[src/rtl/uart_pkg.sv]
// rtl/uart_pkg.sv - shared UART state encoding, frame constants and sample-point helpers
package uart_pkg;

    localparam int DATA_BITS = 8;

    typedef enum logic [2:0] {
        IDLE   = 3'd0,
        START  = 3'd1,
        DATA   = 3'd2,
        PARITY = 3'd3,
        STOP   = 3'd4,
        BREAK  = 3'd5
    } uart_state_e;

    // Counter value at which the start bit is checked: half a bit after the falling edge.
    function automatic int start_sample_pt(input int clk_per_bit);
        return clk_per_bit / 2 - 1;
    endfunction

    // Once the start bit has been confirmed mid-bit, the counter restarts there, so every
    // later bit centre is reached one full bit period later.
    function automatic int frame_sample_pt(input int clk_per_bit);
        return clk_per_bit - 1;
    endfunction

endpackage

[src/rtl/uart_rx_sampler.sv]
// rtl/uart_rx_sampler.sv - two-flop synchroniser followed by a 3-tap majority vote
module uart_rx_sampler (
    input  logic clk,
    input  logic rst,
    input  logic din,
    output logic vote
);

    logic [1:0] sync_q;
    logic [2:0] tap_q;

    // Synchronise the raw pin and keep the last three synchronised samples; idle-high reset.
    always_ff @(posedge clk) begin
        if (rst) begin
            sync_q <= 2'b11;
            tap_q  <= 3'b111;
        end else begin
            sync_q <= {sync_q[0], din};
            tap_q  <= {tap_q[1:0], sync_q[1]};
        end
    end

    // Any single-clock disturbance is outvoted by its two neighbours.
    assign vote = (tap_q[0] & tap_q[1]) | (tap_q[0] & tap_q[2]) | (tap_q[1] & tap_q[2]);

endmodule

[src/rtl/uart_rx_filt.sv]
// rtl/uart_rx_filt.sv - noise-tolerant 8N1 UART receiver, even parity bit added when UART_RX_PARITY_EN is defined
module uart_rx_filt
    import uart_pkg::*;
#(
    parameter int CLK_PER_BIT = 16
) (
    input  logic       clk,
    input  logic       rst,
    input  logic       rx_serial_line,
    output logic       rx_ready,
    output logic [7:0] rx_data,
    output logic       frame_err
);

    localparam int                CNT_W    = $clog2(CLK_PER_BIT);
    localparam logic [CNT_W-1:0]  START_PT = CNT_W'(start_sample_pt(CLK_PER_BIT));
    localparam logic [CNT_W-1:0]  FRAME_PT = CNT_W'(frame_sample_pt(CLK_PER_BIT));
    localparam logic [2:0]        LAST_BIT = 3'(DATA_BITS - 1);

    uart_state_e          state_q, state_d;
    logic [CNT_W-1:0]     clk_cnt_q, clk_cnt_d, cnt_inc;
    logic [2:0]           bit_idx_q, bit_idx_d;
    logic [DATA_BITS-1:0] shreg_q, shreg_d;
    logic [7:0]           rx_data_d;
    logic                 rx_ready_d;
    logic                 frame_err_d;
    logic                 parity_ok;
    logic                 vote;

    uart_rx_sampler u_sampler (
        .clk  (clk),
        .rst  (rst),
        .din  (rx_serial_line),
        .vote (vote)
    );

    // clk_cnt wraps after CLK_PER_BIT clocks even when that is not a power of two.
    assign cnt_inc = (clk_cnt_q == FRAME_PT) ? '0 : clk_cnt_q + 1'b1;

`ifdef UART_RX_PARITY_EN
    logic par_q, par_d;

    // Even parity: data bits plus parity bit carry an even number of ones.
    assign parity_ok = (par_q == ^shreg_q);
`else
    assign parity_ok = 1'b1;
`endif

    // Next-state, counter, shift-register and output-strobe decisions.
    always_comb begin
        state_d     = state_q;
        clk_cnt_d   = cnt_inc;
        bit_idx_d   = bit_idx_q;
        shreg_d     = shreg_q;
        rx_data_d   = rx_data;
        rx_ready_d  = 1'b0;
        frame_err_d = 1'b0;
`ifdef UART_RX_PARITY_EN
        par_d       = par_q;
`endif
        case (state_q)
            IDLE: begin
                clk_cnt_d = '0;
                if (!vote) begin
                    state_d = START;
                end
            end
            START: begin
                if (clk_cnt_q == START_PT) begin
                    clk_cnt_d = '0;
                    if (vote) begin
                        state_d = IDLE;
                    end else begin
                        state_d   = DATA;
                        bit_idx_d = '0;
                    end
                end
            end
            DATA: begin
                if (clk_cnt_q == FRAME_PT) begin
                    shreg_d[bit_idx_q] = vote;
                    bit_idx_d          = bit_idx_q + 1'b1;
                    if (bit_idx_q == LAST_BIT) begin
`ifdef UART_RX_PARITY_EN
                        state_d = PARITY;
`else
                        state_d = STOP;
`endif
                    end
                end
            end
`ifdef UART_RX_PARITY_EN
            PARITY: begin
                if (clk_cnt_q == FRAME_PT) begin
                    par_d   = vote;
                    state_d = STOP;
                end
            end
`endif
            STOP: begin
                if (clk_cnt_q == FRAME_PT) begin
                    clk_cnt_d = '0;
                    if (vote && parity_ok) begin
                        rx_data_d  = shreg_q;
                        rx_ready_d = 1'b1;
                        state_d    = IDLE;
                    end else begin
                        frame_err_d = 1'b1;
                        state_d     = BREAK;
                    end
                end
            end
            BREAK: begin
                // clk_cnt doubles as the run length of consecutive high votes.
                if (!vote) begin
                    clk_cnt_d = '0;
                end else if (clk_cnt_q == FRAME_PT) begin
                    clk_cnt_d = '0;
                    state_d   = IDLE;
                end
            end
            default: begin
                clk_cnt_d = '0;
                state_d   = IDLE;
            end
        endcase
    end

    // State register and all receiver datapath registers.
    always_ff @(posedge clk) begin
        if (rst) begin
            state_q   <= IDLE;
            clk_cnt_q <= '0;
            bit_idx_q <= '0;
            shreg_q   <= '0;
            rx_data   <= 8'h00;
            rx_ready  <= 1'b0;
            frame_err <= 1'b0;
`ifdef UART_RX_PARITY_EN
            par_q     <= 1'b0;
`endif
        end else begin
            state_q   <= state_d;
            clk_cnt_q <= clk_cnt_d;
            bit_idx_q <= bit_idx_d;
            shreg_q   <= shreg_d;
            rx_data   <= rx_data_d;
            rx_ready  <= rx_ready_d;
            frame_err <= frame_err_d;
`ifdef UART_RX_PARITY_EN
            par_q     <= par_d;
`endif
        end
    end

endmodule
[config.mk]
export PLATFORM = ihp-sg13g2
export DESIGN_NAME = uart_rx_filt
export DESIGN_NICKNAME = d
export VERILOG_FILES = /design/src/rtl/uart_pkg.sv /design/src/rtl/uart_rx_sampler.sv /design/src/rtl/uart_rx_filt.sv
export SDC_FILE = /design/constraint.sdc
export NUM_CORES = 1
export LEC_CHECK = 0
export ABC_CLOCK_PERIOD_IN_PS = 1200
export BUFFER_PORTS_ARGS = -buffer_cell sg13g2_buf_4
export CAP_MARGIN = 10
export CORE_ASPECT_RATIO = 1.5
export CORE_UTILIZATION = 50
export CTS_BUF_LIST = sg13g2_buf_4 sg13g2_buf_8
export CTS_CLUSTER_SIZE = 6
export DETAILED_ROUTE_END_ITERATION = 8
export PLACE_DENSITY = 0.8
export SYNTH_ARGS = -nofsm -noshare
export SYNTH_HDL_FRONTEND = slang
export SYNTH_HIERARCHICAL = 1
export SYNTH_SLANG_ARGS = --single-unit
[constraint.sdc]
create_clock -name clk -period 1.2 [get_ports clk]
set_input_delay 0.06 -clock clk [delete_from_list [all_inputs] [get_ports clk]]
set_output_delay 0.06 -clock clk [all_outputs]
set_load 0.005 [all_outputs]
## After elaboration in Yosys (flattened, before gate mapping)

Index checks and enable logic that the tools add are counted.

| storage, ports and cells | value |
|---|---|
| memories kept | 0 |
| bits in read-only memories | 0 |
| register bits after elaboration | 33 |
| latch bits | 0 |
| memory bits (writable) | 0 |
| input bits | 3 |
| word-level logic and storage cells | 67 |

| cells by class | value |
|---|---|
| add/sub/neg operators | 2 |
| reductions and logical operators | 8 |
| div/mod/pow operators | 0 |
| equality and inequality tests | 15 |
| bitwise logic cells | 7 |
| muxes and demuxes | 24 |
| multiply operators | 0 |
| magnitude comparators | 2 |
| shifts and indexed selects | 0 |

Operators by type and width:

| cell | number |
|---|---|
| $mux W3 | 11 |
| $mux W4 | 4 |
| $ne A2 B2 Y1 const B | 8 |
| $pmux W4 S4 | 1 |
| $pmux W3 S5 | 1 |
| $eq A3 B3 Y1 const B | 3 |
| $bwmux W8 | 1 |
| $reduce_and A7 Y1 | 1 |
| $pmux W3 S2 | 1 |
| $add A4 B1 Y4 const B | 1 |
| $eq A4 B3 Y1 const B | 1 |
| $eq A4 B4 Y1 const B | 1 |
| $lt A3 B4 Y1 const B | 1 |
| $reduce_and A4 Y1 | 1 |
| $add A3 B1 Y3 const B | 1 |
| $and A1 B1 Y1 | 3 |
| $demux W1 S3 | 1 |
| $eq A3 B1 Y1 const B | 1 |
| $eq A3 B2 Y1 const B | 1 |
| $ge A3 B1 Y1 const B | 1 |
| $logic_not A3 Y1 | 1 |
| $mux W1 | 3 |
| $reduce_and A3 Y1 | 1 |
| $reduce_or A3 Y1 | 1 |
| other kinds (6) | 8 |

## Logic depth before layout (Yosys ltp)

Gate-level depths: netlist of the first run.

| depth | value |
|---|---|
| word-level depth | 6 |
| mapped depth | 8 |

## Cells and area by module

The synthesis of the first run kept the hierarchy.

By module, submodules not included:

| module | times used | cells an instance | area each (um^2) | seq. area each (um^2) |
|---|---|---|---|---|
| uart_rx_filt | 1 | 157 | 2652.6 | 1371.7 |
| uart_rx_sampler | 1 | 14 | 326.6 | 244.9 |

## Worst setup path after synthesis of the first run

Ideal clock, no wire load.

| path | value |
|---|---|
| kind | register to register |
| start point | reg clk_cnt_q[3] |
| end point | reg shreg_q[1] |
| cell stages (with the launch flop) | 6 |
| setup time | 0.117 ns |
| setup slack | 0.062 ns |
| arrival | 1.021 ns |
| period minus slack after synthesis | 1.138 ns |
| path through | dfrbpq_1 > nand4_1 > nor3_2 > and4_1 > mux2_1 > and2_1 |

| on the way | value |
|---|---|
| word-level cells in the longest chain between the ends | 2 |

RTL lines:

| item | RTL line | source |
|---|---|---|
| start, declared | uart_rx_filt.sv:21 | `logic [CNT_W-1:0] clk_cnt_q, clk_cnt_d, cnt_inc;` |
| start signal, assigned | uart_rx_filt.sv:144 | `clk_cnt_q <= clk_cnt_d;` |
| $eq A4 B4 Y1 | uart_rx_filt.sv:80 | `if (clk_cnt_q == FRAME_PT) begin` |
| $reduce_and A2 Y1 (no source line) | -- |  |
| end signal, assigned | uart_rx_filt.sv:146 | `shreg_q <= shreg_d;` |
| end, declared | uart_rx_filt.sv:23 | `logic [DATA_BITS-1:0] shreg_q, shreg_d;` |

No other way between the ends.
A chain may end at the register's enable or synchronous reset.

## Worst setup path in the final report of the first run

| path | value |
|---|---|
| start point | reg clk_cnt_q[2] |
| end point | reg shreg_q[3] |

Same word-level chain as after synthesis.

==> results.cfg, run 1 <==
[run_status]
status = complete, no violations

[global_routing]
grt_max_degree = 9
antenna_found_initial = 0
grt_util_metal2_pct = 16.9
gr-total-overflow = 0
gr-usage-metal3_pct = 6.38
top_usage_layer = Metal2
metal4_usage_pct = 0
grt_usage_pct = 5.44
grt_first_pass_wirelength_microns = 7210
grt_pass1_vias = 1231

[synth]
synth_common_cells = dfrbpq_1 (33), a21oi_1 (15), nand2_1 (15)
synthTopCellsByArea = dfrbpq_1 (54%), mux2_1 (6.1%), a21oi_1 (4.6%)
ys_warn_count = 4
synth_cell_types = 31
synthFlopType = dfrbpq_1
synth_seq_area_share_pct = 54.3
synth_top_cell_by_area = dfrbpq_1
avgSynthCellArea_sq_um = 17.4
yosysTopAreaCellShare_pct = 54.3
syn-cell-area_sq_um = 2980
yosys_register_bits = 33
synth_cells = 171
synth_most_common_cell = dfrbpq_1

[final_layout]
fin_cells = 247
antenna_cells = 0
drive_gt1_share_pct = 13.4
final_area_sq_um = 3680
finalNetCount = 245
area_growth_syn_to_layout_pct = 23.5

[power_and_ir_drop]
switching_share_pct = 15.7
power_density_nw_per_um2 = 587
pwr-share-seq_pct = 69.1
leakage_nw = 141
power.internal_w = 0.00182
vdd_drop_max_uv = 3680
switchingPower_w = 0.000340
fin_total_pwr_w = 0.00216
clkPwrFrac_pct = 26.4
pwr-share-comb_pct = 4.5

[sta]
final-hold-violation-count = 0
period_needed_ps = 1150
max-slew-margin-rel_pct = 91.4
tightest_slew_ps = 217
skew_ps = 4.95
setup_viol = 0
fmax_mhz = 869
final.setup.tns_ps = 0
drv_fanout = 0
fin_crit_sh_pct = 95.9
final_max_slew_viol_count = 0

[floorplan]
die_y_microns = 130
boundaryPins = 13
die_width_microns = 98.0
die_area_sq_um = 12700
nWellTaps = 0
rows = 24
start_util_pct = 52.6
core-area_sq_um = 5660

[critical_path]
critPathMostFrequentCell = nand4_1
cp-end-kind = register
reg2reg_from = clk_cnt_q[2]
worstSetupStartpointType = register
path_class = reg -> reg
cpPeakStageDelay_ps = 220
crit_required_ps = 1310
cp_top_family = simple AND/OR/NAND/NOR gates
cp.arrival_ps = 1260
r2r_end = shreg_q[3]
r2r_setup_slack_ps = 50
reg2reg_depth = 5
crit_chain = nand4_1 -> nor3_2 -> nand4_1 -> mux2_1 -> and2_1
crit_fanout = 4
worst-path-buf-inv = 0
crit_path_top_delay_cell = nand4_1

[detailed_routing]
firstDrtPassIters = 4
via_count = 1292
post_drt_via_cell_ratio = 5.23
antenna_left = 0
dr.first_iter.drc_count = 129
drt_wl_total_microns = 4510
routedWlPerCell_microns = 18.3
remaining_drc_errors = 0

[worst_hold_path]
hold_class = reg -> reg
worstHoldStart = u_sampler/sync_q[0]
hold_end = u_sampler/sync_q[1]
holdPathStages = 1

[clocking]
cts_tree = built
cts_made_buffers = 9
insertion_delay_ps = 220
clk_pin_slew_ps = 40
htree_levels = 3
clock_sinks = 33
clockBufferDepth = 2
cts_root_buf = buf_4

[placed_design]
place.gp.congestion = 0.436
port_buffers = 12
detailed_place.area_sq_um = 3450
hpwl_microns = 3340
dpl.cell_count = 227

[run]
maxCapViolCount = 0
## cell families (layout without fill, tap and decap cells)
| group | after synthesis | after routing | share of synthesized area, % |
|---|---|---|---|
| XOR/XNOR | 3 | 3 | 1.46 |
| other | 2 | 33 | 0.487 |
| multiplexers | 10 | 10 | 6.09 |
| buffers and inverters | 12 | 57 | 3.47 |
| AND/OR/NAND/NOR | 79 | 79 | 24.1 |
| AO/OA/AOI/OAI | 32 | 32 | 10.1 |
| flip-flops | 33 | 33 | 54.3 |
## metrics by stage
stage	util, %	hold slack [ps]	worst slack (ps)
4_1_cts	64.3	11.2	29.3
2_1_floorplan	-	165	61.9
3_5_place_dp	61.0	229	40.2
6_report	65.0	285	49.0
3_3_place_gp	61.0	228	60.4
5_1_grt	65.0	298	-13.8
## timing repair
| action | CTS | global route |
|---|---|---|
| hold buffers | 1 | 1 |
| gates resized for setup | 0 | 5 |
| endpoints found under the setup margin | 0 | 20 |
| setup buffers | 0 | 2 |
| endpoints found under the hold margin | 1 | 1 |
## layout by cell type, fill, tap and decap left out, types with 11 or more instances in the layout
cell type and count:
nor2_1 11, o21ai_1 14, nor2b_1 13, nand2_1 15, inv_1 11, buf_1 19, tiehi 33, a21oi_1 15
dfrbpq_1 31, buf_4 21
## flip-flops by register name, summed over array words and instances (netlist names), 2 cells and up
signal	cells
rx_data	8
shreg_q	8
clk_cnt_q	4
bit_idx_q	3
state_q	3
u_sampler/tap_q	3
u_sampler/sync_q	2
## metal layers
| metal | vias to the layer above | routed length, microns |
|---|---|---|
| Metal5 | - | 0 |
| Metal1 | 724 | - |
| Metal2 | 548 | 2790 |
| Metal3 | 20 | 1620 |
| Metal4 | 0 | 97 |
## power by group through the flow
stage,Combinational [W],Sequential (W),Clock (W)
after CTS,0.0000931,0.00149,0.000583
after global placement,0.0000907,0.00151,0
after floorplan,0.0000689,0.00151,0
after global routing,0.000110,0.00149,0.000642
after detailed placement,0.0000908,0.00151,0
final,0.0000982,0.00149,0.000570
## cell type report
| class | count | area [sq um] |
|---|---|---|
| Clock buffer | 9 | 131 |
| Clock inverter | 7 | 38.1 |
| Fill cell | 290 | 1980 |
| Inverter | 4 | 21.8 |
| Multi-Input combinational cell | 124 | 1250 |
| Sequential cell | 33 | 1620 |
| Tie cell | 33 | 240 |
| Timing Repair Buffer | 37 | 381 |
## worst max-delay path by stage
stage / endpoint / slack [ps] / from / cells past startpoint
after floorplan: shreg_q[1] / 60 / clk_cnt_q[3] / 5
after global placement: shreg_q[7] / 60 / clk_cnt_q[1] / 5
after detailed placement: shreg_q[7] / 40 / clk_cnt_q[1] / 5
after CTS: shreg_q[7] / 30 / clk_cnt_q[1] / 5
after global routing: shreg_q[3] / -10 / clk_cnt_q[2] / 5
final: shreg_q[3] / 50 / clk_cnt_q[2] / 5
(Power assumes the default switching activity.)
==> inputs of run 2 (changes only) <==
--- a/config.mk
+++ b/config.mk
@@ -8,7 +8,6 @@
 export ABC_CLOCK_PERIOD_IN_PS = 1200
 export BUFFER_PORTS_ARGS = -buffer_cell sg13g2_buf_4
 export CAP_MARGIN = 10
-export CORE_ASPECT_RATIO = 1.5
 export CORE_UTILIZATION = 50
 export CTS_BUF_LIST = sg13g2_buf_4 sg13g2_buf_8
 export CTS_CLUSTER_SIZE = 6
==> results.cfg, run 2 (synthesis gave the netlist of run 1 again) <==
[sta]
worst_slack_ps = 67.5
final-hold-violation-count = 0
setup_viol = 0
drv_fanout = 0
period_needed_ps = 1130
skew_ps = 5.47
fmax_mhz = 883
final_max_slew_viol_count = 0
fin_crit_sh_pct = 94.4
tightest_slew_ps = 174
max-slew-margin-rel_pct = 93.1

[floorplan]
die_width_microns = 112
die_y_microns = 112
boundaryPins = 13
core-area_sq_um = 5810
nWellTaps = 0
die_area_sq_um = 12600
start_util_pct = 51.3
rows = 20

[final_layout]
fin_cells = 244
drive_gt1_share_pct = 13.1
layout_commonest_cell = tiehi
ff_latch_area_sq_um = 1620
layout_common_cells = tiehi (33), dfrbpq_1 (32), buf_4 (21), buf_1 (18), a21oi_1 (15)
area_growth_syn_to_layout_pct = 22.5
top_regs = rx_data: 8 flops, shreg_q: 8 flops, clk_cnt_q: 4 flops
antenna_cells = 0
multi_input_area_sq_um = 1250
final_core_util_pct = 62.8
fillers = 281
finalNetCount = 242

[detailed_routing]
post_drt_via_cell_ratio = 5.38
routedWlPerCell_microns = 18.5
antenna_left = 0
dr.first_iter.drc_count = 70
drt_wl_total_microns = 4520
via_count = 1313
remaining_drc_errors = 0
firstDrtPassIters = 4

[clocking]
clk_pin_slew_ps = 40
clockBufferDepth = 2
cts_root_buf = buf_4
clock_sinks = 33
insertion_delay_ps = 220
cts_made_buffers = 9
htree_levels = 3
cts_tree = built

[run]
maxCapViolCount = 0

[placed_design]
place_ws_ps = 26.0
dpl.cell_count = 224
place.gp.congestion = 0.436
hpwl_microns = 3340
port_buffers = 12

[global_routing]
grt_usage_pct = 5.62
grt_first_pass_wirelength_microns = 7800
grt_pass1_vias = 1339
gr-total-overflow = 0
grt_max_degree = 9
antenna_found_initial = 0

[critical_path]
crit_required_ps = 1310
worstSetupStartpointType = register
path_class = reg -> reg
crit_fanout = 4
cp-startpoint = clk_cnt_q[0]
reg2reg_depth = 6
cp-end-kind = register
reg2reg_from = clk_cnt_q[0]
cp.arrival_ps = 1240

[worst_hold_path]
holdPathStages = 2
hold_class = in -> reg
worstHoldStart = rst

[power_and_ir_drop]
switching_share_pct = 15.4
pwr-share-comb_pct = 4.5
pwr-share-seq_pct = 69.4
leakage_nw = 155
power.internal_w = 0.00182
vdd_drop_max_uv = 2740
power_density_nw_per_um2 = 589
clkPwrFrac_pct = 26.1
switchingPower_w = 0.000331

[run_status]
status = complete, no violations
run 2: worst paths after layout:
kind	slack, ps	endpoint
worst max-delay path	70	shreg_q[3]
worst min-delay path	20	frame_err
worst max register to register	70	shreg_q[3]
worst min register to register	290	u_sampler/tap_q[0]
run 2: layer usage:
| metal | routed length [microns] | vias up | GRT usage (%) |
|---|---|---|---|
| Metal1 | - | 719 | - |
| Metal2 | 2530 | 578 | 15.0 |
| Metal3 | 1890 | 16 | 8.36 |
| Metal4 | 92 | 0 | 0 |
| Metal5 | 0 | - | 0 |
run 2: per-stage QoR:
step	setup TNS (ps)	hold slack (ps)	area (sq um)	total power [W]
after floorplan	0	165	3200	0.00158
after global placement	0	238	3430	0.00160
after detailed placement	0	243	3430	0.00160
after CTS	0	9.68	3600	0.00216
after global routing	-4.80	9.72	3650	0.00223
final	0	20.6	3650	0.00215
run 2: area by class of cell:
| class | instances | area share (%) |
|---|---|---|
| clock buffer | 9 | 3.58 |
| clock inverter | 7 | 1.04 |
| multi-input combinational | 124 | 34.3 |
| timing repair buffer | 34 | 9.55 |
| inverter | 4 | 0.597 |
| sequential | 33 | 44.4 |
| tie | 33 | 6.56 |
run 2: critical path: stages, from the launching register on:
cell and delay [ps]:
dfrbpq_1 190, nand4_1 140, buf_2 120, nor3_2 130, nand4_1 190, mux2_1 180, and2_1 80
run 2: power by group through the flow:
stage	registers, W	clock network [W]	logic, W
after floorplan	0.00151	0	0.0000689
after global placement	0.00151	0	0.0000905
after detailed placement	0.00151	0	0.0000912
after CTS	0.00149	0.000581	0.0000924
after global routing	0.00149	0.000635	0.000110
final	0.00149	0.000561	0.0000966
run 2: timing repair:
action	in CTS	in global routing
setup buffers	0	3
endpoints found under the setup margin	0	22
hold endpoints to repair	0	1
gates resized for setup	0	5
hold buffers	0	1
==> inputs of run 3 (changes only) <==
--- a/config.mk
+++ b/config.mk
@@ -5,14 +5,14 @@
 export SDC_FILE = /design/constraint.sdc
 export NUM_CORES = 1
 export LEC_CHECK = 0
-export ABC_CLOCK_PERIOD_IN_PS = 1200
+export ABC_CLOCK_PERIOD_IN_PS = 1060
 export BUFFER_PORTS_ARGS = -buffer_cell sg13g2_buf_4
 export CAP_MARGIN = 10
 export CORE_UTILIZATION = 50
 export CTS_BUF_LIST = sg13g2_buf_4 sg13g2_buf_8
 export CTS_CLUSTER_SIZE = 6
 export DETAILED_ROUTE_END_ITERATION = 8
-export PLACE_DENSITY = 0.8
+export PLACE_DENSITY = 0.77
 export SYNTH_ARGS = -nofsm -noshare
 export SYNTH_HDL_FRONTEND = slang
 export SYNTH_HIERARCHICAL = 1
==> constraint.sdc (replaced) <==
create_clock -name clk -period 1.06 [get_ports clk]
set_input_delay 0.053 -clock clk [delete_from_list [all_inputs] [get_ports clk]]
set_output_delay 0.053 -clock clk [all_outputs]
set_load 0.005 [all_outputs]
==> results.cfg, run 3 (synthesis gave the netlist of run 1 again) <==
[sta]
final_max_slew_viol_count = 0
skew_ps = 5.08
max-slew-margin-rel_pct = 92.7
final.setup.tns_ps = -44.0
drv_fanout = 0
tightest_slew_ps = 183
period_needed_ps = 1080
setup_viol = 4
final-hold-violation-count = 0
rsz0062_at_grt = yes
hold_ws_ps = 42.1
fin_crit_sh_pct = 102
fmax_mhz = 929
worst_slack_ps = -16.9

[detailed_routing]
remaining_drc_errors = 0
post_drt_via_cell_ratio = 5.40
firstDrtPassIters = 4
antenna_left = 0
dr.first_iter.drc_count = 96
drt_wl_total_microns = 5010
via_count = 1392
routedWlPerCell_microns = 19.4

[global_routing]
grt_pass1_vias = 1366
grt_usage_pct = 5.77
antenna_found_initial = 0
grt_max_degree = 9
gr-total-overflow = 0
grt_first_pass_wirelength_microns = 7980

[final_layout]
fillers = 277
fin_cells = 258
top_regs = rx_data: 8 flops, shreg_q: 8 flops, clk_cnt_q: 4 flops
final_area_sq_um = 3910
drive_gt1_share_pct = 23.6
area_growth_syn_to_layout_pct = 31.2
layout_common_cells = tiehi (33), dfrbpq_1 (28), buf_1 (27), buf_4 (22), o21ai_1 (14)
antenna_cells = 0
finalNetCount = 256
layout_commonest_cell = tiehi

[worst_hold_path]
worstHoldStart = rst
hold_end = u_sampler/sync_q[0]
holdPathStages = 2
hold_class = in -> reg

[clocking]
clock_sinks = 33
clockBufferDepth = 2
insertion_delay_ps = 220
cts_root_buf = buf_4
cts_made_buffers = 9
htree_levels = 3
cts_tree = built
clk_pin_slew_ps = 40

[floorplan]
boundaryPins = 13
nWellTaps = 0
core-area_sq_um = 5810
start_util_pct = 51.3
rows = 20
die_y_microns = 112
die_area_sq_um = 12600
die_width_microns = 112

[power_and_ir_drop]
power_density_nw_per_um2 = 630
leakage_nw = 141
vdd_drop_max_uv = 5790

[run_status]
violations = setup timing
status = complete, but fails checks

[critical_path]
r2r_end = shreg_q[3]
crit_required_ps = 1170
path_class = reg -> reg
r2r_setup_slack_ps = -20
reg2reg_depth = 6
crit_chain = nand4_1 -> buf_4 -> nor3_2 -> nand4_1 -> mux2_1 -> and2_1
worst-path-buf-inv = 1
cp_top_family = simple AND/OR/NAND/NOR gates
reg2reg_from = clk_cnt_q[2]
cp.arrival_ps = 1180
crit_path_top_delay_cell = dfrbpq_1
crit_fanout = 5
worstSetupStartpointType = register
cp-end-kind = register
critPathMostFrequentCell = nand4_1
cpPeakStageDelay_ps = 190

[placed_design]
hpwl_microns = 3620
place.gp.congestion = 0.436
place_ws_ps = -69.9
detailed_place.area_sq_um = 3550
port_buffers = 12
dpl.cell_count = 236

[run]
maxCapViolCount = 0
## run 3: changes by cell type in the layout (fill, tap and decap cells not counted), moves of 3 or more
cell,delta
dfrbpq_1,-4
dfrbpq_2,+4
nand2_1,-9
a21oi_2,+9
buf_1,+9
buf_8,+3
a21oi_1,-9
nand2_2,+9
## run 3: worst max-delay path by stage
stage               depth (start not counted)                from         end  slack (ps)
floorplan                                   5        clk_cnt_q[0]  shreg_q[7]           3
global placement                            7  u_sampler/tap_q[1]  rx_data[4]         -20
global route                                6        clk_cnt_q[2]  shreg_q[2]        -120
CTS                                         6        clk_cnt_q[2]  shreg_q[2]         -30
finish                                      6        clk_cnt_q[2]  shreg_q[3]         -20
detailed placement                          8  u_sampler/tap_q[1]  state_q[2]         -70
## run 3: repair_timing
item	4_1_cts	5_1_grt
pin swaps	3	15
setup endpoints to repair	23	25
resized for setup	2	27
hold endpoints to repair	1	0
hold buffers	1	0
setup buffers	1	5
## run 3: per-layer routing
| metal | GRT usage (%) | vias to the layer above | wire length, microns |
|---|---|---|---|
| Metal5 | 0 | - | 14 |
| Metal4 | 0 | 3 | 100 |
| Metal3 | 8.01 | 28 | 1910 |
| Metal2 | 16.1 | 612 | 2990 |
| Metal1 | - | 749 | - |
## run 3: layout make-up
class / count / area (sq um) / area share (%)
clock inverter: 7 / 38.1 / 0.975
inverter: 4 / 21.8 / 0.557
clock buffer: 9 / 131 / 3.34
sequential: 33 / 1630 / 41.6
timing repair buffer: 48 / 508 / 13.0
multi-input combinational: 124 / 1340 / 34.4
tie: 33 / 240 / 6.13
## run 3: power by group
part	switching, W	total (W)	internal, W
registers	0.00000918	0.00169	0.00168
logic	0.0000686	0.000120	0.0000519
clock network	0.000322	0.000653	0.000331
total	0.000400	0.00246	0.00206
## run 3: per-stage QoR
| step | utilization (%) | power [W] |
|---|---|---|
| 2_1_floorplan | - | 0.00178 |
| 3_3_place_gp | 61.2 | 0.00181 |
| 3_5_place_dp | 61.2 | 0.00182 |
| 4_1_cts | 64.6 | 0.00247 |
| 5_1_grt | 67.3 | 0.00255 |
| 6_report | 67.3 | 0.00246 |
